==> src/rtl/logic_unit_pipe.sv <==
// Pipelined WIDTH-bit bitwise logic unit with accumulator feedback and
// Zero/Ones/Parity flags, two stages with valid/ready handshaking.
module logic_unit_pipe #(
    parameter int unsigned WIDTH = 4
) (
    input  logic             clk,
    input  logic             rst_n,
    input  logic             in_valid,
    output logic             in_ready,
    input  logic [WIDTH-1:0] A,
    input  logic [WIDTH-1:0] B,
    input  logic [2:0]       Op,
    input  logic             Acc,
    input  logic             Acc_clr,
    output logic             out_valid,
    input  logic             out_ready,
    output logic [WIDTH-1:0] Out,
    output logic             Zero,
    output logic             Ones,
    output logic             Parity
);

    typedef enum logic [2:0] {
        OP_AND  = 3'b000,
        OP_OR   = 3'b001,
        OP_XOR  = 3'b010,
        OP_XNOR = 3'b011,
        OP_NAND = 3'b100,
        OP_NOR  = 3'b101,
        OP_ANDN = 3'b110,
        OP_NOTA = 3'b111
    } op_e;

    logic             s1_v;
    logic             s2_v;
    logic [WIDTH-1:0] s1_r;
    logic [WIDTH-1:0] acc;

    logic             accept;
    logic             s1_adv;
    logic [WIDTH-1:0] beff;
    logic [WIDTH-1:0] res;

    // Ready only looks at pipeline occupancy and out_ready, never in_valid.
    assign in_ready  = !s1_v || !s2_v || out_ready;
    assign accept    = in_valid && in_ready;
    assign s1_adv    = s1_v && (!s2_v || out_ready);
    assign out_valid = s2_v;

    // A clear in the same cycle as an accumulate feeds zero as operand B.
    always_comb begin
        beff = B;
        if (Acc) begin
            beff = Acc_clr ? '0 : acc;
        end
    end

    always_comb begin
        res = '0;
        case (op_e'(Op))
            OP_AND:  res = A & beff;
            OP_OR:   res = A | beff;
            OP_XOR:  res = A ^ beff;
            OP_XNOR: res = ~(A ^ beff);
            OP_NAND: res = ~(A & beff);
            OP_NOR:  res = ~(A | beff);
            OP_ANDN: res = A & ~beff;
            OP_NOTA: res = ~A;
            default: res = '0;
        endcase
    end

    // Stage 1 and the accumulator; ACC updates at accept so chained ops see it.
    always_ff @(posedge clk) begin
        if (!rst_n) begin
            s1_v <= 1'b0;
            s1_r <= '0;
            acc  <= '0;
        end else begin
            if (accept) begin
                s1_v <= 1'b1;
                s1_r <= res;
            end else if (s1_adv) begin
                s1_v <= 1'b0;
            end

            if (accept && Acc) begin
                acc <= res;
            end else if (Acc_clr) begin
                acc <= '0;
            end
        end
    end

    // Stage 2 holds result and flags stable while the consumer stalls.
    always_ff @(posedge clk) begin
        if (!rst_n) begin
            s2_v   <= 1'b0;
            Out    <= '0;
            Zero   <= 1'b0;
            Ones   <= 1'b0;
            Parity <= 1'b0;
        end else begin
            if (s1_adv) begin
                s2_v   <= 1'b1;
                Out    <= s1_r;
                Zero   <= ~|s1_r;
                Ones   <= &s1_r;
                Parity <= ^s1_r;
            end else if (out_ready) begin
                s2_v <= 1'b0;
            end
        end
    end

endmodule
==> config.mk <==
export PLATFORM = ihp-sg13g2
export DESIGN_NAME = logic_unit_pipe
export DESIGN_NICKNAME = d
export VERILOG_FILES = /design/src/rtl/logic_unit_pipe.sv
export SDC_FILE = /design/constraint.sdc
export NUM_CORES = 1
export LEC_CHECK = 0
export ABC_CLOCK_PERIOD_IN_PS = 1300
export BUFFER_PORTS_ARGS = -buffer_cell sg13g2_buf_2
export CORE_MARGIN = 24
export CORE_UTILIZATION = 40
export DETAILED_ROUTE_END_ITERATION = 10
export MAX_ROUTING_LAYER = Metal4
export PLACE_DENSITY = 0.59
export SYNTH_ARGS = -nofsm -noshare
export SYNTH_HDL_FRONTEND = slang
export SYNTH_SLANG_ARGS = --single-unit
==> constraint.sdc <==
create_clock -name clk -period 1.3 [get_ports clk]
set_input_delay 0.195 -clock clk [delete_from_list [all_inputs] [get_ports clk]]
set_output_delay 0.195 -clock clk [all_outputs]
set_load 0.05 [all_outputs]
# Yosys cells after proc, flatten, opt, wreduce, memory -nomap -nowiden

Cells that the tools add are included.

Eq/ne operators: 7
Mux-type cells: 8
Bitwise logic cells: 9
Reductions and logical operators: 15

Operator list:

| cell                                                | number |
|---|---|
| one-hot mux 4 bit (8 select lines)                  | 1 |
| NOT 4 bit                                           | 5 |
| equality test 3 bit, second input constant          | 4 |
| 2-to-1 mux 4 bit                                    | 3 |
| bitwise AND 4 bit                                   | 2 |
| equality test 3 x 2 -> 1 bit, second input constant | 2 |
| 2-to-1 mux 1 bit                                    | 4 |
| OR 4 bit                                            | 1 |
| AND reduction 4 bit                                 | 1 |
| nonzero test 2 bit                                  | 2 |
| OR reduction 4 bit                                  | 1 |
| XOR reduction 4 bit                                 | 1 |
| bitwise XOR 4 bit                                   | 1 |
| equality test 3 x 1 -> 1 bit, second input constant | 1 |
| logical AND 1 bit                                   | 3 |
| zero test 1 bit                                     | 3 |
| zero test 3 bit                                     | 1 |
| logical OR 1 bit                                    | 3 |

Bits in registers: 17
Output and inout bits: 9
Word-level logic and storage cells: 47

# Depth between registers and ports, before layout

Gate-level depths: netlist of run 1.

Word-level depth: 6
Gate-level depth with buffers: 7

# Worst setup path after synthesis of run 1

No wires, ideal clock.

Kind: register to register
Start: reg s2_v (netlist: out_valid)
End: reg acc[1]
Arrival time: 1.245 ns
Required time: 1.184 ns
Path slack: -0.061 ns
Stages on the path, launching flop included: 6
Path buffers: 0
Cells stage by stage: dfrbpq_1 > nand3b_1 > and2_1 > nand2_1 > and3_1 > or2_1

Word-level cells in the longest chain between the ends: 6

RTL lines:

| what                           | RTL line | source |
|---|---|---|
| from (decl)                    | 35       | `logic s2_v;` |
| from (signal assigned)         | 98       | `s2_v <= 1'b0;` |
| from (signal assigned)         | 105      | `s2_v <= 1'b1;` |
| from (signal assigned)         | 111      | `s2_v <= 1'b0;` |
| zero test 1 bit                | 45       | `assign in_ready = !s1_v \|\| !s2_v \|\| out_ready;` |
| logical OR 1 bit (2 in series) | 45       |  |
| named net in_ready             | 9        | `output logic in_ready,` |
| logical AND 1 bit              | 46       | `assign accept = in_valid && in_ready;` |
| logical AND 1 bit              | 87       | `if (accept && Acc) begin` |
| 2-to-1 mux 4 bit               | 87       |  |
| to (signal assigned)           | 88       | `acc <= res;` |
| to (decl)                      | 37       | `logic [WIDTH-1:0] acc;` |

The timed path passes the listed nets, and every way through them passes these cells.
A chain may end at the register's enable or synchronous reset.

# Worst setup path after layout of run 1

Start: in Acc
End: reg acc[2]

Word-level cells in the longest chain between the ends: 5
Elaborated cells between the ends (all ways): 12
Those cells by class: 3 x mux; 8 x bitwise; 1 x reduce/logical

RTL lines:

| what                                      | RTL line | source |
|---|---|---|
| from (decl)                               | 13       | `input logic Acc,` |
| 2-to-1 mux 4 bit                          | 53       | `if (Acc) begin` |
| NOT 4 bit (tied with other cells)         | 67       | `OP_ANDN: res = A & ~beff;` |
| bitwise AND 4 bit (tied with other cells) | 67       |  |
| one-hot mux 4 bit (8 select lines)        | 60       | `case (op_e'(Op))` |
| 2-to-1 mux 4 bit *                        | 87       |  |

Every way passes the cells marked *; elsewhere a longest branch is shown, timed or not.

==> results of run 1 <==
## per-layer routing
metal / part of all wire / vias to the layer above / track usage
Metal2: 0.52 / 589 / 0.1112
Metal4: 0.044 / 0 / 0.002649
Metal5: 0 / - / -
Metal1: - / 698 / -
Metal3: 0.44 / 37 / 0.07195
## logic make-up after synthesis
kind of cell              after synthesis  synth area share
buffers and inverters                  15           0.06250
and+or+nand+nor                        90            0.3622
muxes                                   8           0.06024
AOI/OAI and AO/OA                      32            0.1483
xor gates and xnor gates                3           0.01807
DFF                                    17            0.3456
other                                   1          0.003012
## cell usage in the layout, fill, tap and decap left out
master    Yosys  final
a21oi_1       6      6
a221oi_1     12     12
a22oi_1       1      1
and2_1       16     16
and3_1        1      1
and4_1        2      2
and4_2        1      1
buf_1         3     10
buf_2         0     27
buf_4         5      5
dfrbpq_1     17     16
dfrbpq_2      0      1
inv_1         6      9
mux2_1        8      8
nand2_1      10     10
nand2b_1     13     13
nand3_1      11     11
nand3b_1      2      2
nand4_1       1      1
nor2_1        1      1
nor2b_1      10     10
nor3_1        7      7
nor4_1        4      4
nor4_2        1      1
o21ai_1      13     13
or2_1         3      3
or3_1         7      7
tiehi         1     17
xnor2_1       3      3
## path summary, 6_finish.rpt
path,endpoint,slack [ps]
setup / recovery,acc[2]$_SDFF_PN0_,240
hold / removal,Zero$_SDFFE_PN0P_,200
setup reg to reg,acc[1]$_SDFF_PN0_,250
hold reg to reg,s1_r[0]$_SDFFE_PN0P_,350
## flip-flops by register name, summed over array words and instances, names as in the netlist
register	flops
s1_v	1
acc	4
Zero	1
out_valid	1
Out	4
Ones	1
Parity	1
s1_r	4
## synth_stat cells
cell / count
xnor2_1: 3
buf_4: 5
nor2_1: 1
nand2_1: 10
and4_1: 2
a221oi_1: 12
and3_1: 1
or2_1: 3
nor4_2: 1
o21ai_1: 13
a22oi_1: 1
nand3_1: 11
inv_1: 6
nand4_1: 1
nor2b_1: 10
nor4_1: 4
mux2_1: 8
or3_1: 7
nand2b_1: 13
buf_1: 3
and2_1: 16
tiehi: 1
nor3_1: 7
and4_2: 1
buf_8: 1
nand3b_1: 2
a21oi_1: 6
dfrbpq_1: 17
## power groups by stage
stage	registers [mW]	logic [mW]	clock network [mW]
global route	0.762	0.240	0.315
CTS	0.759	0.217	0.285
global placement	0.766	0.211	0
detailed placement	0.767	0.215	0
finish	0.759	0.218	0.282
floorplan	0.778	0.143	0
## worst max-delay path, cell delays in order
cell and delay [ps]:
buf_2 80, buf_1 130, nor2b_1 200, a221oi_1 110, nor4_1 180, and2_1 150, o21ai_1 80
## final cells by class
class | count | share of cell area
multi-input cells | 133 | 0.5039
flip-flops and latches | 17 | 0.2964
repair buffers | 37 | 0.1128
tie cells | 17 | 0.04381
clock buffers | 5 | 0.02577
inverters | 6 | 0.01160
clock inverters | 3 | 0.005799
## stage by stage
step	instance area, µm²	hold slack, ps	instances	setup WS, ps	util
4_1_cts	2816	202.5	218	247.5	0.5074
2_1_floorplan	2527	303.5	182	36.08	-
3_3_place_gp	2727	334.7	210	81.36	0.4913
6_report	2816	200.7	218	243.4	0.5074
5_1_grt	2816	196.4	218	161.4	0.5074
3_5_place_dp	2727	341.4	210	64.21	0.4913
==> out/qor.csv, run 1 <==
metric,value,unit
start_util,0.4341,
synthDominantCellAreaShare,0.3456,
drtPass1Iterations,4,
cts_resized,0,
netlist_area,2410,µm²
grt_max_degree,9,
layout-drive-gt1-share,0.1606,
synth.area.top_cells,"dfrbpq_1, a221oi_1, and2_1",
ir_drop,4.467,mV
crit_path_start_kind,input port,
reg2reg_depth,5,
drcViolationCount,0,
routed_via_density,6.073,
crit-reg2reg-launch,acc[1]$_SDFF_PN0_,
die_h,125.6,µm
hold_violations,0,
p_switching,272.3,µW
h-tree-depth,2,
slew_headroom,0.8986,
vias,1324,
multi_input_area,1419,µm²
tapCellCount,0,
dieArea,15780,µm²
grt_pass1_vias,1375,
syn_area_per_cell,14.52,µm²
clk_pin_slew,40,ps
drv_fanout,0,
crit_type,input port to register,
regArea,834.6,µm²
p_clk_frac,0.224,
slew_viol_final,0,
grt.overflow.total,0,
insertion_delay,190,ps
arrival,1130,ps
wl_metal4,227,µm
place.gp.congestion,0.5967,
pwr-share-comb,0.173,
nets,234,
fin_crit,1057,ps
p_int,985.3,µW
cts_tree,built,
yosysSeqAreaShare,0.3456,
finalWirelength,5.119,mm
fin_tns_setup,0,ps
cp.required,1370,ps
finClkSkew,4.770,ps
dpl.hpwl,4.113,mm
wl_metal3,2.245,mm
crit_path_max_fanout,6,
grt_use_total,0.06286,
cts_sinks,17,
end_kind,register,
port_buffers,25,
grt_pass1_wl,8.085,mm
p_per_area,446.7,nW/µm²
antenna_found_initial,0,
min_from,rst_n,
hold_buffers,0,
maxCapViolCount,0,
cts-buffers-inserted,5,
routedWlPerCell,23.48,µm
status,"complete, no violations",
post-cts-setup-buffers,0,
synth_cell_types,28,
fillers,346,
hold_path_depth,2,
swShare,0.2165,
timing.critical_path.from,Acc,
max_freq,946.4,MHz
rsz0062_at_grt,false,
seqPwrFrac,0.603,
design.core.area,5550,µm²
wl_metal2,2.646,mm
clockBufferDepth,2,
synth_area_leader_cell,dfrbpq_1,
num_rows,19,
ant_nets,0,
die_w,125.6,µm
yosysWarnings,1,
p_leak,178.8,nW
drt_iter0_drc,53,
root_buffer,buf_4,
worst_pin_slew,254.2,ps
setup_violations,0,
hold_path.class,input port to register,
p_total,1.258,mW
antenna_cells,0,
ios,26,
syn_inst,166,
syn2layout_area_growth,16.87,%
fin_crit_sh,0.8128,
yosys_register_bits,17,
Power figures use the tool's default switching activity.
==> run 2: changes to the inputs <==
--- a/config.mk
+++ b/config.mk
@@ -5,13 +5,13 @@
 export SDC_FILE = /design/constraint.sdc
 export NUM_CORES = 1
 export LEC_CHECK = 0
-export ABC_CLOCK_PERIOD_IN_PS = 1300
+export ABC_CLOCK_PERIOD_IN_PS = 900
 export BUFFER_PORTS_ARGS = -buffer_cell sg13g2_buf_2
 export CORE_MARGIN = 24
 export CORE_UTILIZATION = 40
 export DETAILED_ROUTE_END_ITERATION = 10
 export MAX_ROUTING_LAYER = Metal4
-export PLACE_DENSITY = 0.59
+export PLACE_DENSITY = 0.61
 export SYNTH_ARGS = -nofsm -noshare
 export SYNTH_HDL_FRONTEND = slang
 export SYNTH_SLANG_ARGS = --single-unit
==> constraint.sdc (replaced) <==
create_clock -name clk -period 0.9 [get_ports clk]
set_input_delay 0.135 -clock clk [delete_from_list [all_inputs] [get_ports clk]]
set_output_delay 0.135 -clock clk [all_outputs]
set_load 0.05 [all_outputs]
==> run 2 against run 1 <==
- the flow now finishes with violations (setup timing)
- final cell count increased by 13%
- sequential share of layout area decreased by 3.2 points
- clock power increased by 42%
- total power increased by 48%
- critical endpoint is now acc[1]$_SDFF_PN0_
==> out/qor.csv, run 2 (synthesis results as in run 1) <==
metric,value,unit,change
status,"finished, violations left",,"was complete, no violations"
max_freq,1002,MHz,
wl_metal4,143,µm,was 227 µm
p_per_area,589.6,nW/µm²,was 446.7 nW/µm²
grt_pass1_vias,1466,,was 1375
rrSetupSlack,-100,ps,was 250 ps
h-tree-depth,2,,unchanged
antenna_found_initial,0,,unchanged
cts_sinks,17,,unchanged
p_leak,159.8,nW,was 178.8 nW
clk_pin_slew,40,ps,about the same
tapCellCount,0,,unchanged
multi_input_area,1486,µm²,was 1419 µm²
fin_ws,-97.63,ps,was 243.4 ps
antenna_cells,0,,unchanged
slew_headroom,0.9185,,was 0.8986
place_inst,235,,was 210
fin_util,0.5698,,was 0.5074
whs,163.7,ps,was 200.7 ps
routed_via_density,5.721,,was 6.073
routedWlPerCell,21.96,µm,was 23.48 µm
clockBufferDepth,2,,unchanged
nets,263,,was 234
final_cell_mix,"buf_2, buf_1, tiehi",,"was buf_2, tiehi, dfrbpq_1, and2_1"
vias,1413,,was 1324
grt_use_total,0.06705,,was 0.06286
end_kind,register,,unchanged
layout-drive-gt1-share,0.2470,,was 0.1606
finClkSkew,2.176,ps,was 4.770 ps
dpl.hpwl,4.456,mm,was 4.113 mm
cts_tree,built,,unchanged
drcViolationCount,0,,unchanged
root_buffer,buf_4,,unchanged
drtPass1Iterations,4,,unchanged
endpoint,acc[1]$_SDFF_PN0_,,was acc[2]$_SDFF_PN0_
arrival,1070,ps,was 1130 ps
design.core.area,5550,µm²,unchanged
finalWirelength,5.425,mm,was 5.119 mm
start_util,0.4341,,unchanged
syn2layout_area_growth,31.25,%,was 16.87%
insertion_delay,190,ps,about the same
reg2reg_depth,5,,unchanged
regArea,836.4,µm²,was 834.6 µm²
grt.overflow.total,0,,unchanged
drt_iter0_drc,54,,was 53
worst_pin_slew,204.4,ps,was 254.2 ps
crit-reg2reg-launch,acc[1]$_SDFF_PN0_,,unchanged
hold_buffers,0,,unchanged
num_rows,19,,unchanged
hold_violations,0,,unchanged
setup_violations,2,,was 0
reg_top3,"Out x4, acc x4, s1_r x4",,unchanged
ant_nets,0,,unchanged
grt_pass1_wl,8.805,mm,was 8.085 mm
violations,setup timing,,
fillers,346,,unchanged
ios,26,,unchanged
slew_viol_final,0,,unchanged
place.gp.congestion,0.5841,,was 0.5967
maxCapViolCount,0,,unchanged
die_w,125.6,µm,unchanged
rsz0062_at_grt,true,,was false
crit_type,register to register,,was input port to register
wl_metal3,2.296,mm,was 2.245 mm
reg2reg_to,acc[1]$_SDFF_PN0_,,unchanged
fin_crit_sh,1.108,,
cp.required,970,ps,was 1370 ps
port_buffers,25,,unchanged
hold_path.class,input port to register,,unchanged
ir_drop,4.168,mV,was 4.467 mV
crit_path_max_fanout,4,,was 6
grt_max_degree,9,,unchanged
dieArea,15780,µm²,unchanged
crit_path_start_kind,register,,was input port
wl_metal2,2.985,mm,was 2.646 mm
finalNonFillerCells,247,,was 218
fin_crit,997.6,ps,
cts-buffers-inserted,5,,unchanged
die_h,125.6,µm,unchanged
timing.critical_path.from,acc[1]$_SDFF_PN0_,,was Acc
drv_fanout,0,,unchanged
run 2: cell count changes in the layout (fill, tap and decap cells not counted), sizes merged:
cell and change:
buf +29
run 2: worst max-delay path, stage by stage (launching register included):
cell and delay [ps]:
dfrbpq_1 180, nand3b_1 150, and4_1 130, or3_1 170, a221oi_1 150, or2_1 100
run 2: how the worst min path moves through the flow:
| stage | start | cells after the start | slack [ps] | to |
|---|---|---|---|---|
| 3_3_place_gp | s1_r[3]$_SDFFE_PN0P_ | 2 | 340 | s1_r[3]$_SDFFE_PN0P_ |
| 4_1_cts | rst_n | 3 | 150 | s1_r[1]$_SDFFE_PN0P_ |
| 2_1_floorplan | Acc_clr | 3 | 290 | acc[0]$_SDFF_PN0_ |
| 3_5_place_dp | s1_r[3]$_SDFFE_PN0P_ | 2 | 340 | s1_r[3]$_SDFFE_PN0P_ |
| 6_report | rst_n | 3 | 160 | s1_r[1]$_SDFFE_PN0P_ |
| 5_1_grt | rst_n | 3 | 160 | s1_r[1]$_SDFFE_PN0P_ |
run 2: layout make-up:
class	instances	area share
sequential	17	0.2645
clock inverter	3	0.005164
multi-input combinational	133	0.4699
clock buffer	5	0.02295
inverter	6	0.01033
timing repair buffer	66	0.1882
tie	17	0.03901
run 2: repair_timing:
| item | 4_1_cts | 5_1_grt |
|---|---|---|
| resized for setup | 3 | 15 |
| pin swaps | 6 | 13 |
| setup buffers | 1 | 4 |
| endpoints found under the setup margin | 8 | 15 |
run 2: power breakdown:
group / internal [mW] / switching, mW / total, mW
combinational: 0.175 / 0.195 / 0.370
sequential: 1.07 / 0.0220 / 1.10
clock: 0.214 / 0.186 / 0.400
run 2: metal layers:
layer | global-route usage | up-vias | part of all wire
Metal4 | 0 | 0 | 0.026
Metal5 | - | - | 0
Metal2 | 0.1227 | 625 | 0.55
Metal3 | 0.07579 | 34 | 0.42
Metal1 | - | 754 | -
run 2: metrics by stage:
| step | worst slack, ps | instance area [µm²] | power, mW | TNS (ps) |
|---|---|---|---|---|
| floorplan | -315.0 | 2533 | 1.331 | -2693 |
| global placement | -132.4 | 2965 | 1.441 | -635.4 |
| detailed placement | -166.0 | 2965 | 1.452 | -942.2 |
| CTS | -115.9 | 3072 | 1.856 | -218.9 |
| global route | -181.7 | 3163 | 1.955 | -501.9 |
| finish | -97.63 | 3163 | 1.865 | -192.0 |
==> run 3: changes to the inputs <==
--- a/config.mk
+++ b/config.mk
@@ -12,6 +12,7 @@
 export DETAILED_ROUTE_END_ITERATION = 10
 export MAX_ROUTING_LAYER = Metal4
 export PLACE_DENSITY = 0.61
+export REMOVE_ABC_BUFFERS = 1
 export SYNTH_ARGS = -nofsm -noshare
 export SYNTH_HDL_FRONTEND = slang
 export SYNTH_SLANG_ARGS = --single-unit
==> run 3 against run 2 <==
- the flow still finishes with violations (setup timing)
- critical path depth stayed put
- core utilization decreased by 0.42 points
- design area shrank 0.75%
- final cell count did not move
- critical endpoint unchanged
- count of clock-buffer cells in the layout stayed put
- combinational power decreased by 3%
- die area is the same
- sequential cell count unchanged
==> out/qor.csv, run 3 (synthesis results as in run 1) <==
metric,value,unit,change
status,"finished, violations left",,unchanged
violations,setup timing,,unchanged
vias,1398,,was 1413
routed_via_density,5.660,,was 5.721
drv_fanout,0,,unchanged
reg2reg_to,acc[1]$_SDFF_PN0_,,unchanged
fin_util,0.5655,,was 0.5698
port_buffers,25,,unchanged
holdPathEnd,acc[3]$_SDFF_PN0_,,was s1_r[1]$_SDFFE_PN0P_
drcViolationCount,0,,unchanged
maxCapViolCount,0,,unchanged
start_util,0.4341,,unchanged
arrival,1060,ps,was 1070 ps
finalNonFillerCells,247,,unchanged
clockBufferDepth,2,,unchanged
insertion_delay,180,ps,was 190 ps
routedWlPerCell,20.64,µm,was 21.96 µm
final_cell_mix,"buf_1, buf_2, tiehi",,"was buf_2, buf_1, tiehi"
crit_type,register to register,,unchanged
cts-buffers-inserted,5,,unchanged
fillers,330,,was 346
grt_pass1_vias,1429,,was 1466
finClkSkew,2.932,ps,was 2.176 ps
die_h,125.6,µm,unchanged
multi_input_area,1464,µm²,was 1486 µm²
fin_crit,983.1,ps,was 997.6 ps
hold_path.class,input port to register,,unchanged
p_per_area,587.5,nW/µm²,was 589.6 nW/µm²
worst_pin_slew,202.9,ps,was 204.4 ps
tapCellCount,0,,unchanged
hold_path_depth,3,,unchanged
dpl.hpwl,4.212,mm,was 4.456 mm
rsz0062_at_grt,true,,unchanged
place_area,2965,µm²,unchanged
finish.instance_area,3139,µm²,was 3163 µm²
cts_sinks,17,,unchanged
fin_crit_sh,1.092,,was 1.108
hold_violations,0,,unchanged
drtPass1Iterations,4,,unchanged
wl_metal4,104,µm,was 143 µm
antenna_cells,0,,unchanged
slowest_delay,190,ps,was 180 ps
worstPathCellList,"nand3b_1, and4_1, or3_1, a221oi_1, or2_1",,unchanged
crit_path_max_fanout,4,,unchanged
max_freq,1017,MHz,was 1002 MHz
cts_tree,built,,unchanged
drt_iter0_drc,76,,was 54
cp.required,970,ps,about the same
reg_top3,"Out x4, acc x4, s1_r x4",,unchanged
ant_nets,0,,unchanged
ir_drop,1.592,mV,was 4.168 mV
wl_metal3,2.234,mm,was 2.296 mm
grt_use_total,0.06330,,was 0.06705
layout_commonest_cell,buf_1,,
grt_max_degree,9,,unchanged
reg2reg_depth,5,,unchanged
slew_headroom,0.9191,,was 0.9185
h-tree-depth,2,,unchanged
place.gp.congestion,0.6462,,was 0.5841
fin_tns_setup,-161.6,ps,was -192.0 ps
die_w,125.6,µm,unchanged
fin_ws,-83.12,ps,was -97.63 ps
syn2layout_area_growth,30.27,%,was 31.25%
p_total,1.844,mW,was 1.865 mW
wl_metal2,2.759,mm,was 2.985 mm
ios,26,,unchanged
hold_buffers,0,,unchanged
end_kind,register,,unchanged
setup_violations,2,,unchanged
p_leak,163.6,nW,was 159.8 nW
grt.overflow.total,0,,unchanged
crit_path_start_kind,register,,unchanged
rrSetupSlack,-80,ps,was -100 ps
layout-drive-gt1-share,0.2065,,was 0.2470
root_buffer,buf_4,,unchanged
antenna_found_initial,0,,unchanged
place_inst,236,,was 235
design.core.area,5550,µm²,unchanged
dieArea,15780,µm²,unchanged
worst-path-buf-inv,0,,unchanged
slew_viol_final,0,,unchanged
crit-reg2reg-launch,acc[1]$_SDFF_PN0_,,unchanged
finalWirelength,5.099,mm,was 5.425 mm
num_rows,19,,unchanged
min_from,rst_n,,unchanged
regArea,836.4,µm²,unchanged
nets,263,,unchanged
crit_family,simple AND/OR/NAND/NOR gates,,unchanged
clk_pin_slew,40,ps,about the same
crit_slowest_cell,dfrbpq_1,,unchanged
grt_pass1_wl,8.388,mm,was 8.805 mm
## run 3: routing by layer
layer   up-vias  GRT usage  share of wire
Metal5        -          -              0
Metal4        0          0          0.020
Metal3       27    0.07104           0.44
Metal2      615     0.1165           0.54
Metal1      756          -              -
## run 3: worst max path at each step
stage | start | to | slack, ps | cells past startpoint
2_1_floorplan | out_valid$_SDFFE_PN0P_ | acc[1]$_SDFF_PN0_ | -460 | 5
3_3_place_gp | Acc | s1_r[3]$_SDFFE_PN0P_ | -110 | 6
3_5_place_dp | Acc | s1_r[3]$_SDFFE_PN0P_ | -170 | 6
4_1_cts | acc[1]$_SDFF_PN0_ | acc[1]$_SDFF_PN0_ | -80 | 5
5_1_grt | acc[1]$_SDFF_PN0_ | acc[1]$_SDFF_PN0_ | -150 | 5
6_report | acc[1]$_SDFF_PN0_ | acc[1]$_SDFF_PN0_ | -80 | 5
## run 3: final cells by class
type                    count  area share
multi-input cells         133      0.4665
flip-flops and latches     17      0.2665
repair buffers             66      0.1890
tie cells                  17     0.03931
clock buffers               5     0.02312
inverters                   6     0.01040
clock inverters             3    0.005202
## run 3: power breakdown
part	internal (mW)	switching, mW	total [mW]
Sequential	1.07	0.0202	1.09
Combinational	0.171	0.187	0.358
Clock	0.214	0.178	0.392
Total	1.46	0.386	1.84
## run 3: stage by stage
| step | setup slack (ps) | hold slack, ps |
|---|---|---|
| 2_1_floorplan | -461.1 | 219.6 |
| 3_3_place_gp | -111.6 | 329.6 |
| 3_5_place_dp | -170.2 | 336.8 |
| 4_1_cts | -79.02 | 149.6 |
| 5_1_grt | -148.3 | 145.9 |
| 6_report | -83.12 | 146.4 |
## run 3: worst min-delay path: stages
cell and delay (ps):
buf_2 80, nand3_1 50, o21ai_1 40
## run 3: timing repair
item	4_1_cts	5_1_grt
pin swaps	8	4
endpoints found under the hold margin	0	0
endpoints found under the setup margin	11	16
gates resized for setup	4	9
setup buffers	1	2
